<file path="config.mk">
export PLATFORM = ihp-sg13g2
export DESIGN_NAME = mem_burst_master
export DESIGN_NICKNAME = d
export VERILOG_FILES = /design/src/rtl/mem_pkg.sv /design/src/rtl/mem_burst_master.sv
export SDC_FILE = /design/constraint.sdc
export NUM_CORES = 1
export LEC_CHECK = 0
export BUFFER_PORTS_ARGS = -buffer_cell sg13g2_buf_2
export CORE_ASPECT_RATIO = 1.1
export CORE_MARGIN = 35
export CORE_UTILIZATION = 30
export CTS_CLUSTER_SIZE = 4
export DETAILED_ROUTE_END_ITERATION = 8
export HOLD_SLACK_MARGIN = 0.06
export SLEW_MARGIN = 20
export SYNTH_ARGS = -nofsm -noshare
export SYNTH_HDL_FRONTEND = slang
export SYNTH_SLANG_ARGS = --single-unit
</file>
<file path="constraint.sdc">
create_clock -name clk -period 4.2 [get_ports clk]
set_input_delay 0.42 -clock clk [delete_from_list [all_inputs] [get_ports clk]]
set_output_delay 0.42 -clock clk [all_outputs]
set_load 0.1 [all_outputs]
</file>
<file path="src/rtl/mem_pkg.sv">
// Shared definitions for the 256-byte memory burst master: widths, command opcodes and FSM states.
package mem_pkg;

    localparam int unsigned MEM_ADDR_W = 8;
    localparam int unsigned MEM_DATA_W = 8;

    typedef enum logic [1:0] {
        OP_COPY = 2'b00,
        OP_FILL = 2'b01,
        OP_SUM  = 2'b10,
        OP_RSVD = 2'b11
    } op_e;

    typedef enum logic [2:0] {
        StIdle,
        StRd,
        StWr,
        StFill,
        StSum,
        StDone
    } state_e;

endpackage

</file>
<file path="src/rtl/mem_burst_master.sv">
// Command-driven initiator for a single-port byte memory: COPY, FILL and SUM bursts with one
// access per cycle and fully registered memory-side outputs.
module mem_burst_master
    import mem_pkg::*;
#(
    parameter int unsigned ADDR_W = MEM_ADDR_W,
    parameter int unsigned DATA_W = MEM_DATA_W,
    parameter int unsigned LEN_W  = ADDR_W + 1
) (
    input  logic              clk,
    input  logic              rst_n,
    input  logic              cmd_valid,
    output logic              cmd_ready,
    input  logic [1:0]        cmd_op,
    input  logic [ADDR_W-1:0] cmd_src,
    input  logic [ADDR_W-1:0] cmd_dst,
    input  logic [LEN_W-1:0]  cmd_len,
    input  logic [DATA_W-1:0] cmd_fill,
    output logic              busy,
    output logic              done,
    output logic              err,
    output logic [DATA_W-1:0] sum,
    output logic [ADDR_W-1:0] mem_addr,
    output logic              mem_write_en,
    output logic              mem_read_en,
    output logic [DATA_W-1:0] mem_write_in,
    input  logic [DATA_W-1:0] mem_read_out
);

    localparam logic [LEN_W-1:0] MAX_LEN = LEN_W'(2 ** ADDR_W);

    state_e            state_q, state_d;
    logic [ADDR_W-1:0] src_q, src_d, dst_q, dst_d;
    logic [LEN_W-1:0]  len_q, len_d, idx_q, idx_d;
    logic [DATA_W-1:0] fill_q, fill_d;
    logic              busy_q, busy_d, done_q, done_d, err_q, err_d;
    logic [DATA_W-1:0] sum_q, sum_d;
    logic [ADDR_W-1:0] addr_q, addr_d;
    logic              we_q, we_d, re_q, re_d;
    logic [DATA_W-1:0] wdata_q, wdata_d;

    logic [LEN_W-1:0]  len_eff;
    logic [LEN_W-1:0]  idx_nxt;
    logic              last;

    always_ff @(posedge clk or negedge rst_n) begin
        if (!rst_n) begin
            state_q <= StIdle;
            src_q   <= '0;
            dst_q   <= '0;
            len_q   <= '0;
            idx_q   <= '0;
            fill_q  <= '0;
            busy_q  <= 1'b0;
            done_q  <= 1'b0;
            err_q   <= 1'b0;
            sum_q   <= '0;
            addr_q  <= '0;
            we_q    <= 1'b0;
            re_q    <= 1'b0;
            wdata_q <= '0;
        end else begin
            state_q <= state_d;
            src_q   <= src_d;
            dst_q   <= dst_d;
            len_q   <= len_d;
            idx_q   <= idx_d;
            fill_q  <= fill_d;
            busy_q  <= busy_d;
            done_q  <= done_d;
            err_q   <= err_d;
            sum_q   <= sum_d;
            addr_q  <= addr_d;
            we_q    <= we_d;
            re_q    <= re_d;
            wdata_q <= wdata_d;
        end
    end

    // Strobes are computed one cycle ahead so they appear registered in the cycle they apply to.
    always_comb begin
        state_d = state_q;
        src_d   = src_q;
        dst_d   = dst_q;
        len_d   = len_q;
        idx_d   = idx_q;
        fill_d  = fill_q;
        busy_d  = busy_q;
        done_d  = 1'b0;
        err_d   = err_q;
        sum_d   = sum_q;
        addr_d  = addr_q;
        we_d    = 1'b0;
        re_d    = 1'b0;
        wdata_d = wdata_q;
        len_eff = (cmd_len > MAX_LEN) ? MAX_LEN : cmd_len;
        idx_nxt = idx_q + 1'b1;
        last    = (idx_nxt >= len_q);

        unique case (state_q)
            StIdle: begin
                if (cmd_valid) begin
                    src_d  = cmd_src;
                    dst_d  = cmd_dst;
                    len_d  = len_eff;
                    fill_d = cmd_fill;
                    idx_d  = '0;
                    sum_d  = '0;
                    busy_d = 1'b1;
                    err_d  = (op_e'(cmd_op) == OP_RSVD);
                    if (len_eff == '0 || op_e'(cmd_op) == OP_RSVD) begin
                        state_d = StDone;
                        done_d  = 1'b1;
                    end else begin
                        case (op_e'(cmd_op))
                            OP_COPY: begin
                                state_d = StRd;
                                re_d    = 1'b1;
                                addr_d  = cmd_src;
                            end
                            OP_FILL: begin
                                state_d = StFill;
                                we_d    = 1'b1;
                                addr_d  = cmd_dst;
                                wdata_d = cmd_fill;
                            end
                            default: begin
                                state_d = StSum;
                                re_d    = 1'b1;
                                addr_d  = cmd_src;
                            end
                        endcase
                    end
                end
            end
            StRd: begin
                state_d = StWr;
                we_d    = 1'b1;
                addr_d  = dst_q + idx_q[ADDR_W-1:0];
                wdata_d = mem_read_out;
            end
            StWr: begin
                idx_d = idx_nxt;
                if (last) begin
                    state_d = StDone;
                    done_d  = 1'b1;
                end else begin
                    state_d = StRd;
                    re_d    = 1'b1;
                    addr_d  = src_q + idx_nxt[ADDR_W-1:0];
                end
            end
            StFill: begin
                idx_d = idx_nxt;
                if (last) begin
                    state_d = StDone;
                    done_d  = 1'b1;
                end else begin
                    we_d    = 1'b1;
                    addr_d  = dst_q + idx_nxt[ADDR_W-1:0];
                    wdata_d = fill_q;
                end
            end
            StSum: begin
                idx_d = idx_nxt;
                sum_d = sum_q + mem_read_out;
                if (last) begin
                    state_d = StDone;
                    done_d  = 1'b1;
                end else begin
                    re_d   = 1'b1;
                    addr_d = src_q + idx_nxt[ADDR_W-1:0];
                end
            end
            StDone: begin
                state_d = StIdle;
                busy_d  = 1'b0;
            end
            default: begin
                state_d = StIdle;
                busy_d  = 1'b0;
            end
        endcase
    end

    assign cmd_ready    = (state_q == StIdle);
    assign busy         = busy_q;
    assign done         = done_q;
    assign err          = err_q;
    assign sum          = sum_q;
    assign mem_addr     = addr_q;
    assign mem_write_en = we_q;
    assign mem_read_en  = re_q;
    assign mem_write_in = wdata_q;

endmodule
</file>
# ---- Yosys cells after proc, flatten, opt, wreduce, memory -nomap -nowiden
# Index checks and enable logic that the tools add are counted.
dict set report classes {
  n_eq_ne 12
  n_bitwise 1
  n_addsub 5
  n_reduce_logical 19
  n_lt_le_gt_ge 2
  muxes 37
}
# cell count
set op_table {}
lappend op_table {{8-bit two-way mux} 10}
lappend op_table {{8-bit adder} 4}
lappend op_table {{8-bit one-hot mux with 4 select lines} 1}
lappend op_table {{8-bit one-hot mux with 3 select lines} 1}
lappend op_table {{9-bit two-way mux} 2}
lappend op_table {{9-bit one-hot mux with 2 select lines} 1}
lappend op_table {{8-bit one-hot mux with 2 select lines} 1}
lappend op_table {{3-bit two-way mux} 4}
lappend op_table {{3-bit one-hot mux with 4 select lines} 1}
lappend op_table {{1-bit two-way mux} 11}
lappend op_table {{2-bit AND reduction} 5}
lappend op_table {{5-bit AND reduction} 2}
lappend op_table {{9-bit by 1-bit adder with 9-bit output, second input constant} 1}
lappend op_table {{9-bit >= comparator} 1}
lappend op_table {{9-bit > comparator, second input constant} 1}
lappend op_table {{9-bit zero test} 1}
lappend op_table {{2-bit inequality test, second input constant} 4}
lappend op_table {{3-bit by 2-bit == test with 1-bit output, second input constant} 2}
lappend op_table {{1-bit one-hot mux with 2 select lines} 3}
lappend op_table {{3-bit one-hot mux with 2 select lines} 1}
lappend op_table {{2-bit by 1-bit inequality test with 1-bit output, second input constant} 2}
lappend op_table {{2-bit nonzero test} 2}
lappend op_table {{4-bit nonzero test} 1}
lappend op_table {{2-bit OR reduction} 2}
lappend op_table {{12 further kinds} 12}
dict set report word_totals {
  out_inout_bits 30
  ff_bits 74
  word_cells 90
}

# ---- Logic depth before layout (Yosys ltp)
# Gate-level depths: netlist of the first run.
dict set report logic_depth {
  ltp_word 7
  mapped_depth 16
  ltp_nobuf 10
}

# ---- Least setup slack after synthesis of the first run
# OpenSTA, ideal clock, no wires.
dict set report synth_timing {
  kind {register to register}
  from {reg idx_q[3]}
  to {reg addr_q[7] (netlist: mem_addr[7])}
  required_time_ns 4.073
  n_path_buf 6
  slack_ns 2.283
  path_stages_with_launch 17
  setup_ns 0.127
  arrival_ns 1.790
  cell_sequence {dfrbpq_1 -> buf_16 -> and4_1 -> buf_8 -> and4_1 -> buf_8 -> and2_2 -> buf_8 -> xnor2_1 -> a21o_1 -> o21ai_1 -> buf_4 -> o21ai_1 -> buf_8 -> o21ai_1 -> a21o_1 -> nand3_1}
}
dict set report synth_via {
  elab_chain_cells 4
  elab_cells_between_ends 11
  cone_classes {add/sub (4); order compare (1); eq/ne (2); mux (3); reduce/logical (1)}
}
# element line_no
set synth_lines {}
lappend synth_lines {{start, declared} mem_burst_master.sv:34} ;# logic [LEN_W-1:0] len_q, len_d, idx_q, idx_d;
lappend synth_lines {{start signal, assigned} mem_burst_master.sv:67} ;# idx_q <= idx_d;
lappend synth_lines {{9-bit by 1-bit adder with 9-bit output} mem_burst_master.sv:97} ;# idx_nxt = idx_q + 1'b1;
lappend synth_lines {{8-bit adder, or another cell as far along} mem_burst_master.sv:160} ;# addr_d = dst_q + idx_nxt[ADDR_W-1:0];
lappend synth_lines {{8-bit two-way mux, or another cell as far along} mem_burst_master.sv:155} ;# if (last) begin
lappend synth_lines {{8-bit one-hot mux with 4 select lines / 5-bit AND reduction (equally long branches)} n/a}
lappend synth_lines {{end signal, assigned} mem_burst_master.sv:73} ;# addr_q <= addr_d;
lappend synth_lines {{end, declared} mem_burst_master.sv:38} ;# logic [ADDR_W-1:0] addr_q, addr_d;
# Parallel ways exist; a longest one is shown, timed or not. The select of a mux whose other input is x is not followed.
# A chain may end at the register's enable or synchronous reset.

# ---- Worst setup path in the final report of the first run
dict set report layout_timing {
  from {reg idx_q[1]}
  to {reg addr_q[7] (netlist: mem_addr[7])}
}
# The elaborated chain is that of the path after synthesis.

==> out/results.txt, run 1 <==
vias - 4,423
initial DRC count - 232
GP Congestion - 0.535
PortBufs - 75
RSZ-0062 raised after global routing - no
I/O pin count - 76
R2R Setup Slk - 1.67 ns
Num Clock Sinks - 74
# nets final - 740
Starting Density - 31.1%
Post-Syn Nets - 654
Period minus WS final - 2.53 ns
Rel. slew slack - 79.6%
setup total negative slack - 0 ns
Final Skew - 0.00773 ns
Critical Setup Path Class - flip-flop to flip-flop
Post-CTS Resized - 0
Worst R2R Start - idx_q[1]
total die area - 0.0603 mm²
Max-cap violations - 0
CTS tree - done
Hold Path Sink - err
Antenna Nets Post-Route - 0
dpl ws - 1.70 ns
final hold vios - 0
Total Power - 4.28 mW
H-tree levels - 4
Post-DP HPWL - 16,700 µm
ANT cells - 0
worst hold path type - flip-flop to flip-flop
mean area per synthesized cell - 15.2 µm²
worst reg-to-reg path cell count - 13
Worst EP required - 4.37 ns
clk root buf - buf_8
synthesis-to-layout area growth - 12.6%
status - finished with violations
initial antenna violation count - 0
cts hold-fix bufs - 0
drt wl/cell - 29.5 µm
DR pass1 iterations - 4
Synth Warn # - 1
# Taps - 0
fin crit share - 60.2%
CP endpoint kind - flip-flop
Util after Layout - 35.1%
ys flop type - dfrbpq_1
wirelength, routed - 20,600 µm
max-fanout violation count - 1
Worst-path clk slew - 0.03 ns
Clock Path Buffers - 2
worst-path maximum fanout - 8
Cell Rows - 47
Die Wd - 237 µm
Die Y - 254 µm
routed vias/inst - 6.34
global-route usage over all layers - 4.57%
largest net degree at the start of global routing - 17
crit start category - flip-flop
Final WS setup - 1.67 ns
PD cells - 411 mW/mm²
Max Fclk - 0.396 GHz
HP Start - err
first-pass GRT wire length - 31,000 µm
hold path depth - 2
Worst Path Arrival - 2.70 ns
failing checks - fanout limit
mapped cell area - 0.00924 mm²
RR Endpoint - mem_addr[7]
synthesized flop and latch total - 74
Lkg Pwr - 1260 nW
layout cell share with drive strength beyond 1 - 13.9%
Slew Viols, Final - 0
Worst Tran Pin Value - 0.513 ns
Core ar. - 0.0297 mm²
postcts setup bufs - 0
Post-Syn Instances - 608
Setup Viol. Count Final - 0
detailed-route DRC error count - 0
Worst VDD drop - 4.92 mV
count of different cell masters after synthesis - 34
GRT Residual Overflow - 0
Skew-Pair Late Insertion Delay - 0.30 ns
Inserted Clock Buffers - 17
register area share after synthesis - 39.2%
vias in the first global route - 4,539
## critical path, stage by stage (launching register included)
cell and delay, ns:
dfrbpq_1 0.17, buf_1 0.15, buf_1 0.14, buf_1 0.17, and2_1 0.14, o21ai_1 0.07, a221oi_1 0.21, a221oi_1 0.23
a21o_1 0.16, a221oi_1 0.37, o21ai_1 0.12, a221oi_1 0.22, a21o_1 0.16, nand3_1 0.07
## how the worst max path moves through the flow
| stage | startpoint | cells after the start | slack (ns) | to |
|---|---|---|---|---|
| after floorplan | idx_q[3] | 16 | 2.28 | mem_addr[7] |
| after global placement | idx_q[1] | 13 | 1.80 | mem_addr[7] |
| after detailed placement | idx_q[1] | 13 | 1.70 | mem_addr[7] |
| after CTS | idx_q[1] | 13 | 1.69 | mem_addr[7] |
| after global routing | idx_q[1] | 13 | 1.42 | mem_addr[7] |
| final | idx_q[1] | 13 | 1.67 | mem_addr[7] |
## layout make-up
| cell class | instances | area, µm² |
|---|---|---|
| Clock buffer | 17 | 749 |
| Clock inverter | 6 | 32.7 |
| Fill cell | 1946 | 19300 |
| Inverter | 22 | 120 |
| Multi-Input combinational cell | 457 | 4860 |
| Sequential cell | 74 | 3630 |
| Timing Repair Buffer | 122 | 1020 |
## layer usage
layer | global-route usage, % | up-vias | wire length (µm)
Metal1 | - | 2321 | -
Metal2 | 11.0 | 2030 | 10900
Metal3 | 7.60 | 72 | 9380
Metal4 | 0 | 0 | 363
Metal5 | 0 | - | 0
## cell families (layout without fill, tap and decap cells)
kind of cell / after synthesis / after routing / share of synthesized area, %
buffers and inverters: 77 / 167 / 8.19
xor gates and xnor gates: 44 / 44 / 6.91
muxes: 48 / 48 / 9.42
DFF: 74 / 74 / 39.2
and+or+nand+nor: 195 / 195 / 18.0
AOI/OAI and AO/OA: 170 / 170 / 18.3
## Yosys cell counts (6+ instances only)
cell      number  area share (%)
nand3_1        7            0.69
buf_8         10             2.6
nor2_1        35             2.7
and2_1        17             1.7
nand2b_1      18             1.8
inv_1         22             1.3
a21o_1        18             2.5
o21ai_1       80             7.9
nor3_1        18             1.8
a221oi_1       8             1.3
nand2_1       65             5.1
xor2_1         7             1.1
mux2_1        48             9.4
a22oi_1       21             2.5
dfrbpq_1      74              39
buf_1         33             2.6
xnor2_1       37             5.8
a21oi_1       43             4.2
buf_2          8            0.79
nor4_1         6            0.71
or2_1          6            0.59
## cells in the final DEF, fill, tap and decap left out, types with 2 or more instances in the layout
cell type	Yosys	routed
a21o_1	18	18
a21oi_1	43	43
a221oi_1	8	8
a22oi_1	21	21
and2_1	17	17
and3_1	3	3
and4_1	2	2
buf_1	33	47
buf_16	1	16
buf_2	8	75
dfrbpq_1	74	74
inv_1	22	28
mux2_1	48	48
nand2_1	65	65
nand2b_1	18	18
nand3_1	7	7
nand4_1	4	4
nor2_1	35	35
nor2b_1	4	4
nor3_1	18	18
nor4_1	6	6
o21ai_1	80	80
or2_1	6	6
or3_1	4	4
xnor2_1	37	37
xor2_1	7	7
## sequential cells by signal, indices dropped and copies added (netlist names)
name and flops:
mem_write_in 8, done 1, mem_addr 8, mem_write_en 1
mem_read_en 1, dst_q 8, sum 8, len_q 9
state_q 3, src_q 8, err 1, idx_q 9
busy 1, fill_q 8
## per-stage QoR
stage	hold WS [ns]	instance area (µm²)	instances
2_1_floorplan	0.262	9240	608
3_3_place_gp	0.278	9630	675
3_5_place_dp	0.288	9630	675
4_1_cts	0.290	10400	698
5_1_grt	0.289	10400	698
6_report	0.290	10400	698
## report_power, final
group / switching, mW / internal (mW)
Sequential: 0.199 / 1.41
Clock: 0.242 / 0.574
Combinational: 1.18 / 0.679
No activity file was read; power rests on OpenSTA's default activity.
==> inputs of run 2 (changes only) <==
--- a/config.mk
+++ b/config.mk
@@ -5,6 +5,7 @@
 export SDC_FILE = /design/constraint.sdc
 export NUM_CORES = 1
 export LEC_CHECK = 0
+export ABC_AREA = 1
 export BUFFER_PORTS_ARGS = -buffer_cell sg13g2_buf_2
 export CORE_ASPECT_RATIO = 1.1
 export CORE_MARGIN = 35
==> constraint.sdc (replaced) <==
create_clock -name clk -period 2.3 [get_ports clk]
set_input_delay 0.23 -clock clk [delete_from_list [all_inputs] [get_ports clk]]
set_output_delay 0.23 -clock clk [all_outputs]
set_load 0.1 [all_outputs]
==> out/results.txt, run 2 <==
initial DRC count - 212
Final Skew - 0.00649 ns
commonest cells in the netlist - 104 x nand2_1, 74 x dfrbpq_1, 61 x inv_1
dpl ws - 0.181 ns
filler instances - 1,601
Worst EP required - 2.47 ns
Total Power - 3.83 mW
fin crit share - 88.7%
Fin Hold WS - 0.102 ns
PortBufs - 75
ys flop type - dfrbpq_1
Max-cap violations - 0
Cell Rows - 43
total die area - 0.0529 mm²
count of different cell masters after synthesis - 28
# Taps - 0
Die Y - 238 µm
Worst Tran Pin Value - 0.334 ns
largest net degree at the start of global routing - 17
Post-Syn Instances - 528
top flop regs - idx_q (9), len_q (9)
cts hold-fix bufs - 0
critical path's largest stage delay - 0.25 ns
Slew Viols, Final - 0
Worst Path Arrival - 2.21 ns
Period minus WS final - 2.04 ns
Post-Syn Nets - 574
Lkg Pwr - 1020 nW
global-route usage over all layers - 4.52%
PD cells - 415 mW/mm²
Worst Path Buf+Inv - 3
Core ar. - 0.0247 mm²
Clock Path Buffers - 2
drt wl/cell - 27.7 µm
Worst VDD drop - 8.21 mV
synthesized flop and latch total - 74
RSZ-0062 raised after global routing - no
status - finished with violations
mapped cell area - 0.00768 mm²
wirelength, routed - 17,800 µm
CTS tree - done
Num Clock Sinks - 74
Critical Setup Path Class - flip-flop to flip-flop
vias in the first global route - 3,813
Post-DP HPWL - 14,600 µm
final hold vios - 0
first-pass GRT wire length - 26,300 µm
Cell Chain, Critical Path - nand4_1 > inv_2 > nand3_1 > xnor2_1 > a22oi_1 > nand2_1 > nand2_1 > nand2_2 > nand3_1 > nand2_2 > nor4_2 > buf_2 > buf_1 > nor2_1 > a21oi_1
Worst-path clk slew - 0.03 ns
crit start category - flip-flop
GRT Residual Overflow - 0
ANT cells - 0
H-tree levels - 4
failing checks - fanout limit
layout cell share with drive strength beyond 1 - 15.7%
initial antenna violation count - 0
vias - 3,712
most common cell after layout, fill and taps aside - nand2_1
Final WS setup - 0.260 ns
worst hold path type - primary input to flip-flop
top cell type by total area after synthesis - dfrbpq_1
I/O pin count - 76
CP endpoint kind - flip-flop
routed vias/inst - 5.76
Rel. slew slack - 86.7%
synthesis-to-layout area growth - 20.2%
highest-count cells in the layout ignoring fill and taps - 104 x nand2_1, 76 x buf_2, 74 x dfrbpq_1
GP Congestion - 0.538
Top delay family on crit path - simple AND/OR/NAND/NOR gates
Critical-path top delay cell - dfrbpq_1
Skew-Pair Late Insertion Delay - 0.30 ns
Max Fclk - 0.490 GHz
# nets final - 686
Die Wd - 223 µm
top-count cell post-synth - nand2_1
area share of the leading cell type in the synthesized netlist - 47.2%
Synth Warn # - 1
Starting Density - 31.0%
DR pass1 iterations - 4
Inserted Clock Buffers - 17
clk root buf - buf_8
Setup Viol. Count Final - 0
Antenna Nets Post-Route - 0
register area share after synthesis - 47.2%
mean area per synthesized cell - 14.5 µm²
max-fanout violation count - 1
setup total negative slack - 0 ns
detailed-route DRC error count - 0
worst-path maximum fanout - 8
Synth area leaders - dfrbpq_1 47%, nand2_1 9.8%, o21ai_1 6.3%, a21oi_1 6.0%, nor2_1 4.9%
run 2: cell families (layout without fill, tap and decap cells):
group / Yosys count / in the layout / share of synthesized area [%]
compound gates: 127 / 127 / 16.1
xor+xnor: 21 / 21 / 3.97
buf+inv: 76 / 192 / 6.38
flops: 74 / 74 / 47.2
mux: 19 / 19 / 4.49
simple gates: 211 / 211 / 21.8
run 2: layout make-up:
type / instances / area [µm²] / share of cell area, %
multi-input cells: 378 / 3560 / 38.6
flip-flops and latches: 74 / 3630 / 39.3
repair buffers: 107 / 922 / 9.98
clock buffers: 17 / 749 / 8.12
inverters: 62 / 339 / 3.68
clock inverters: 6 / 32.7 / 0.354
run 2: metal layers:
layer	GRT usage, %	routed length (µm)	vias up
Metal2	10.2	8930	1625
Metal1	-	-	2038
Metal4	0	294	0
Metal3	8.05	8590	49
Metal5	0	0	-
run 2: report_power, final:
part / internal, mW / switching (mW) / total (mW)
Combinational: 0.143 / 0.384 / 0.527
Clock: 1.05 / 0.447 / 1.50
Sequential: 1.78 / 0.0325 / 1.81
run 2: worst paths after layout:
path | start | to | slack, ns | depth (start not counted)
setup / recovery | idx_q[1] | mem_write_in[4] | 0.26 | 15
hold / removal | cmd_len[1] | len_q[1] | 0.10 | 3
setup reg to reg | idx_q[1] | mem_write_in[4] | 0.26 | 15
hold reg to reg | len_q[0] | len_q[0] | 0.30 | 2
max in group asynchronous | rst_n | len_q[5] | 1.48 | 4
min in group asynchronous | rst_n | fill_q[3] | 0.18 | 1
run 2: stage by stage:
stage | util, % | cells | instance area [µm²]
CTS | 37.2 | 640 | 9200
detailed placement | 34.0 | 617 | 8420
floorplan | - | 528 | 7680
global route | 37.3 | 644 | 9230
finish | 37.3 | 644 | 9230
global placement | 34.0 | 617 | 8420
run 2: worst register-to-register path, stage delays in order, from the launching register on:
cell	delay (ns)
dfrbpq_1	0.25
nand4_1	0.23
inv_2	0.06
nand3_1	0.15
xnor2_1	0.22
a22oi_1	0.11
nand2_1	0.07
nand2_1	0.05
nand2_2	0.07
nand3_1	0.06
nand2_2	0.08
nor4_2	0.12
buf_2	0.14
buf_1	0.16
nor2_1	0.06
a21oi_1	0.07
run 2: what timing repair did:
action	CTS	global route
setup endpoints to repair	0	8
setup buffers	0	4
gates resized for setup	0	0
==> inputs of run 3 (changes only) <==
==> constraint.sdc (replaced) <==
create_clock -name clk -period 2.32 [get_ports clk]
set_input_delay 0.116 -clock clk [delete_from_list [all_inputs] [get_ports clk]]
set_output_delay 0.116 -clock clk [all_outputs]
set_load 0.1 [all_outputs]
==> out/results.txt, run 3 (synthesis gave the netlist of run 2 again) <==
I/O pin count - 76
Num Clock Sinks - 74
initial DRC count - 189
Antenna Nets Post-Route - 0
sequential power share - 46.7%
GP Congestion - 0.534
# nets final - 720
final hold vios - 0
routed vias/inst - 5.75
dpl ws - 0.255 ns
Rel. slew slack - 85.3%
top flop regs - idx_q (9), len_q (9)
Inserted Clock Buffers - 17
vias - 3,896
Int Power - 2.97 mW
initial antenna violation count - 0
Switch Pwr - 0.866 mW
Worst-path clk slew - 0.03 ns
Worst EP required - 2.48 ns
detailed-route DRC error count - 0
CP endpoint kind - flip-flop
Max Fclk - 0.482 GHz
Cell Rows - 43
ANT cells - 0
critical path's largest stage delay - 0.25 ns
Starting Density - 31.0%
synthesis-to-layout area growth - 27.6%
Period minus WS final - 2.08 ns
total die area - 0.0529 mm²
Gate power share - 14.6%
Die Wd - 223 µm
layout cell share with drive strength beyond 1 - 14.6%
# Taps - 0
Worst VDD drop - 8.55 mV
GRT Residual Overflow - 0
Total Power - 3.84 mW
Layout Cells excl Fill - 678
worst-path maximum fanout - 8
most common cell after layout, fill and taps aside - nand2_1
first-pass GRT wire length - 27,500 µm
max-fanout violation count - 1
fin crit share - 89.5%
Final Skew - 0.00463 ns
largest net degree at the start of global routing - 17
Max-cap violations - 0
PortBufs - 75
wirelength, routed - 18,300 µm
Worst Tran Pin Value - 0.368 ns
global-route usage over all layers - 4.67%
Lkg Pwr - 994 nW
status - finished with violations
H-tree levels - 4
Critical-path top delay cell - dfrbpq_1
crit start category - flip-flop
Clock Path Buffers - 2
Die Y - 238 µm
vias in the first global route - 4,000
Fin Hold WS - 0.0850 ns
drt wl/cell - 27.0 µm
worst hold path type - primary input to flip-flop
placed cells - 617
clock network fraction of total power - 38.7%
highest-count cells in the layout ignoring fill and taps - 104 x nand2_1, 75 x buf_2, 74 x dfrbpq_1
Post-CTS Resized - 0
Post-DP HPWL - 14,600 µm
Cell Chain, Critical Path - nand4_1 > inv_2 > nand3_1 > nor2_2 > xnor2_1 > a22oi_1 > nand2_1 > nand2_2 > nand3_1 > nand2_2 > nor4_2 > buf_1 > nor2_1 > a21oi_1
Setup Viol. Count Final - 0
failing checks - fanout limit
Core ar. - 0.0247 mm²
CTS tree - done
Switching Fraction - 22.6%
PD cells - 392 mW/mm²
Final WS setup - 0.244 ns
DR pass1 iterations - 4
Critical Setup Path Class - flip-flop to flip-flop
Slew Viols, Final - 0
Worst Path Arrival - 2.24 ns
clk root buf - buf_8
Skew-Pair Late Insertion Delay - 0.29 ns
## run 3: changes by cell type in the layout (fill, tap and decap cells not counted), sizes merged
cell         before  now
dlygate4sd3       0   36
buf             124  122
## run 3: path summary, 6_finish.rpt
check	startpoint	to	slack (ns)	cells past startpoint
max	idx_q[1]	mem_write_in[3]	0.24	14
min	cmd_op[0]	err	0.09	4
max reg2reg	idx_q[1]	mem_write_in[3]	0.24	14
min reg2reg	mem_addr[1]	mem_addr[1]	0.30	2
max in group asynchronous	rst_n	src_q[1]	1.20	5
min in group asynchronous	rst_n	mem_write_in[5]	0.40	2
## run 3: what timing repair did
action | 4_1_cts | 5_1_grt
endpoints found under the setup margin | 0 | 4
setup buffers | 0 | 2
endpoints found under the hold margin | 36 | 0
hold buffers | 36 | 0
## run 3: worst max-delay path, delay by kind of cell (launching register included)
| family | cells | cell delay [ns] |
|---|---|---|
| flops | 1 | 0.25 |
| simple gates | 9 | 1.06 |
| buf+inv | 2 | 0.26 |
| compound gates | 2 | 0.17 |
| xor+xnor | 1 | 0.20 |
## run 3: power groups by stage
stage          Sequential (mW)  Clock (mW)  Combinational [mW]
3_3_place_gp              1.81           0               0.517
5_1_grt                   1.80        1.57               0.604
2_1_floorplan             2.02           0               0.166
6_report                  1.79        1.48               0.561
3_5_place_dp              1.81           0               0.519
4_1_cts                   1.79        1.50               0.563
## run 3: per-layer routing
metal	GRT usage, %	up-vias	routed length, µm
Metal3	7.97	64	8610
Metal2	10.9	1723	9270
Metal1	-	2107	-
Metal4	0	2	403
Metal5	0	-	26
## run 3: layout make-up
class / count / area [µm²]
Fill cell: 1567 / 14900
Sequential cell: 74 / 3630
Multi-Input combinational cell: 378 / 3560
Timing Repair Buffer: 141 / 1490
Clock buffer: 17 / 749
Inverter: 62 / 339
Clock inverter: 6 / 32.7
## run 3: stage by stage
| step | area [µm²] | util, % | setup TNS, ns |
|---|---|---|---|
| after floorplan | 7680 | - | 0 |
| after global placement | 8410 | 34.0 | 0 |
| after detailed placement | 8410 | 34.0 | 0 |
| after CTS | 9780 | 39.5 | 0 |
| after global routing | 9800 | 39.6 | -0.0135 |
| final | 9800 | 39.6 | 0 |
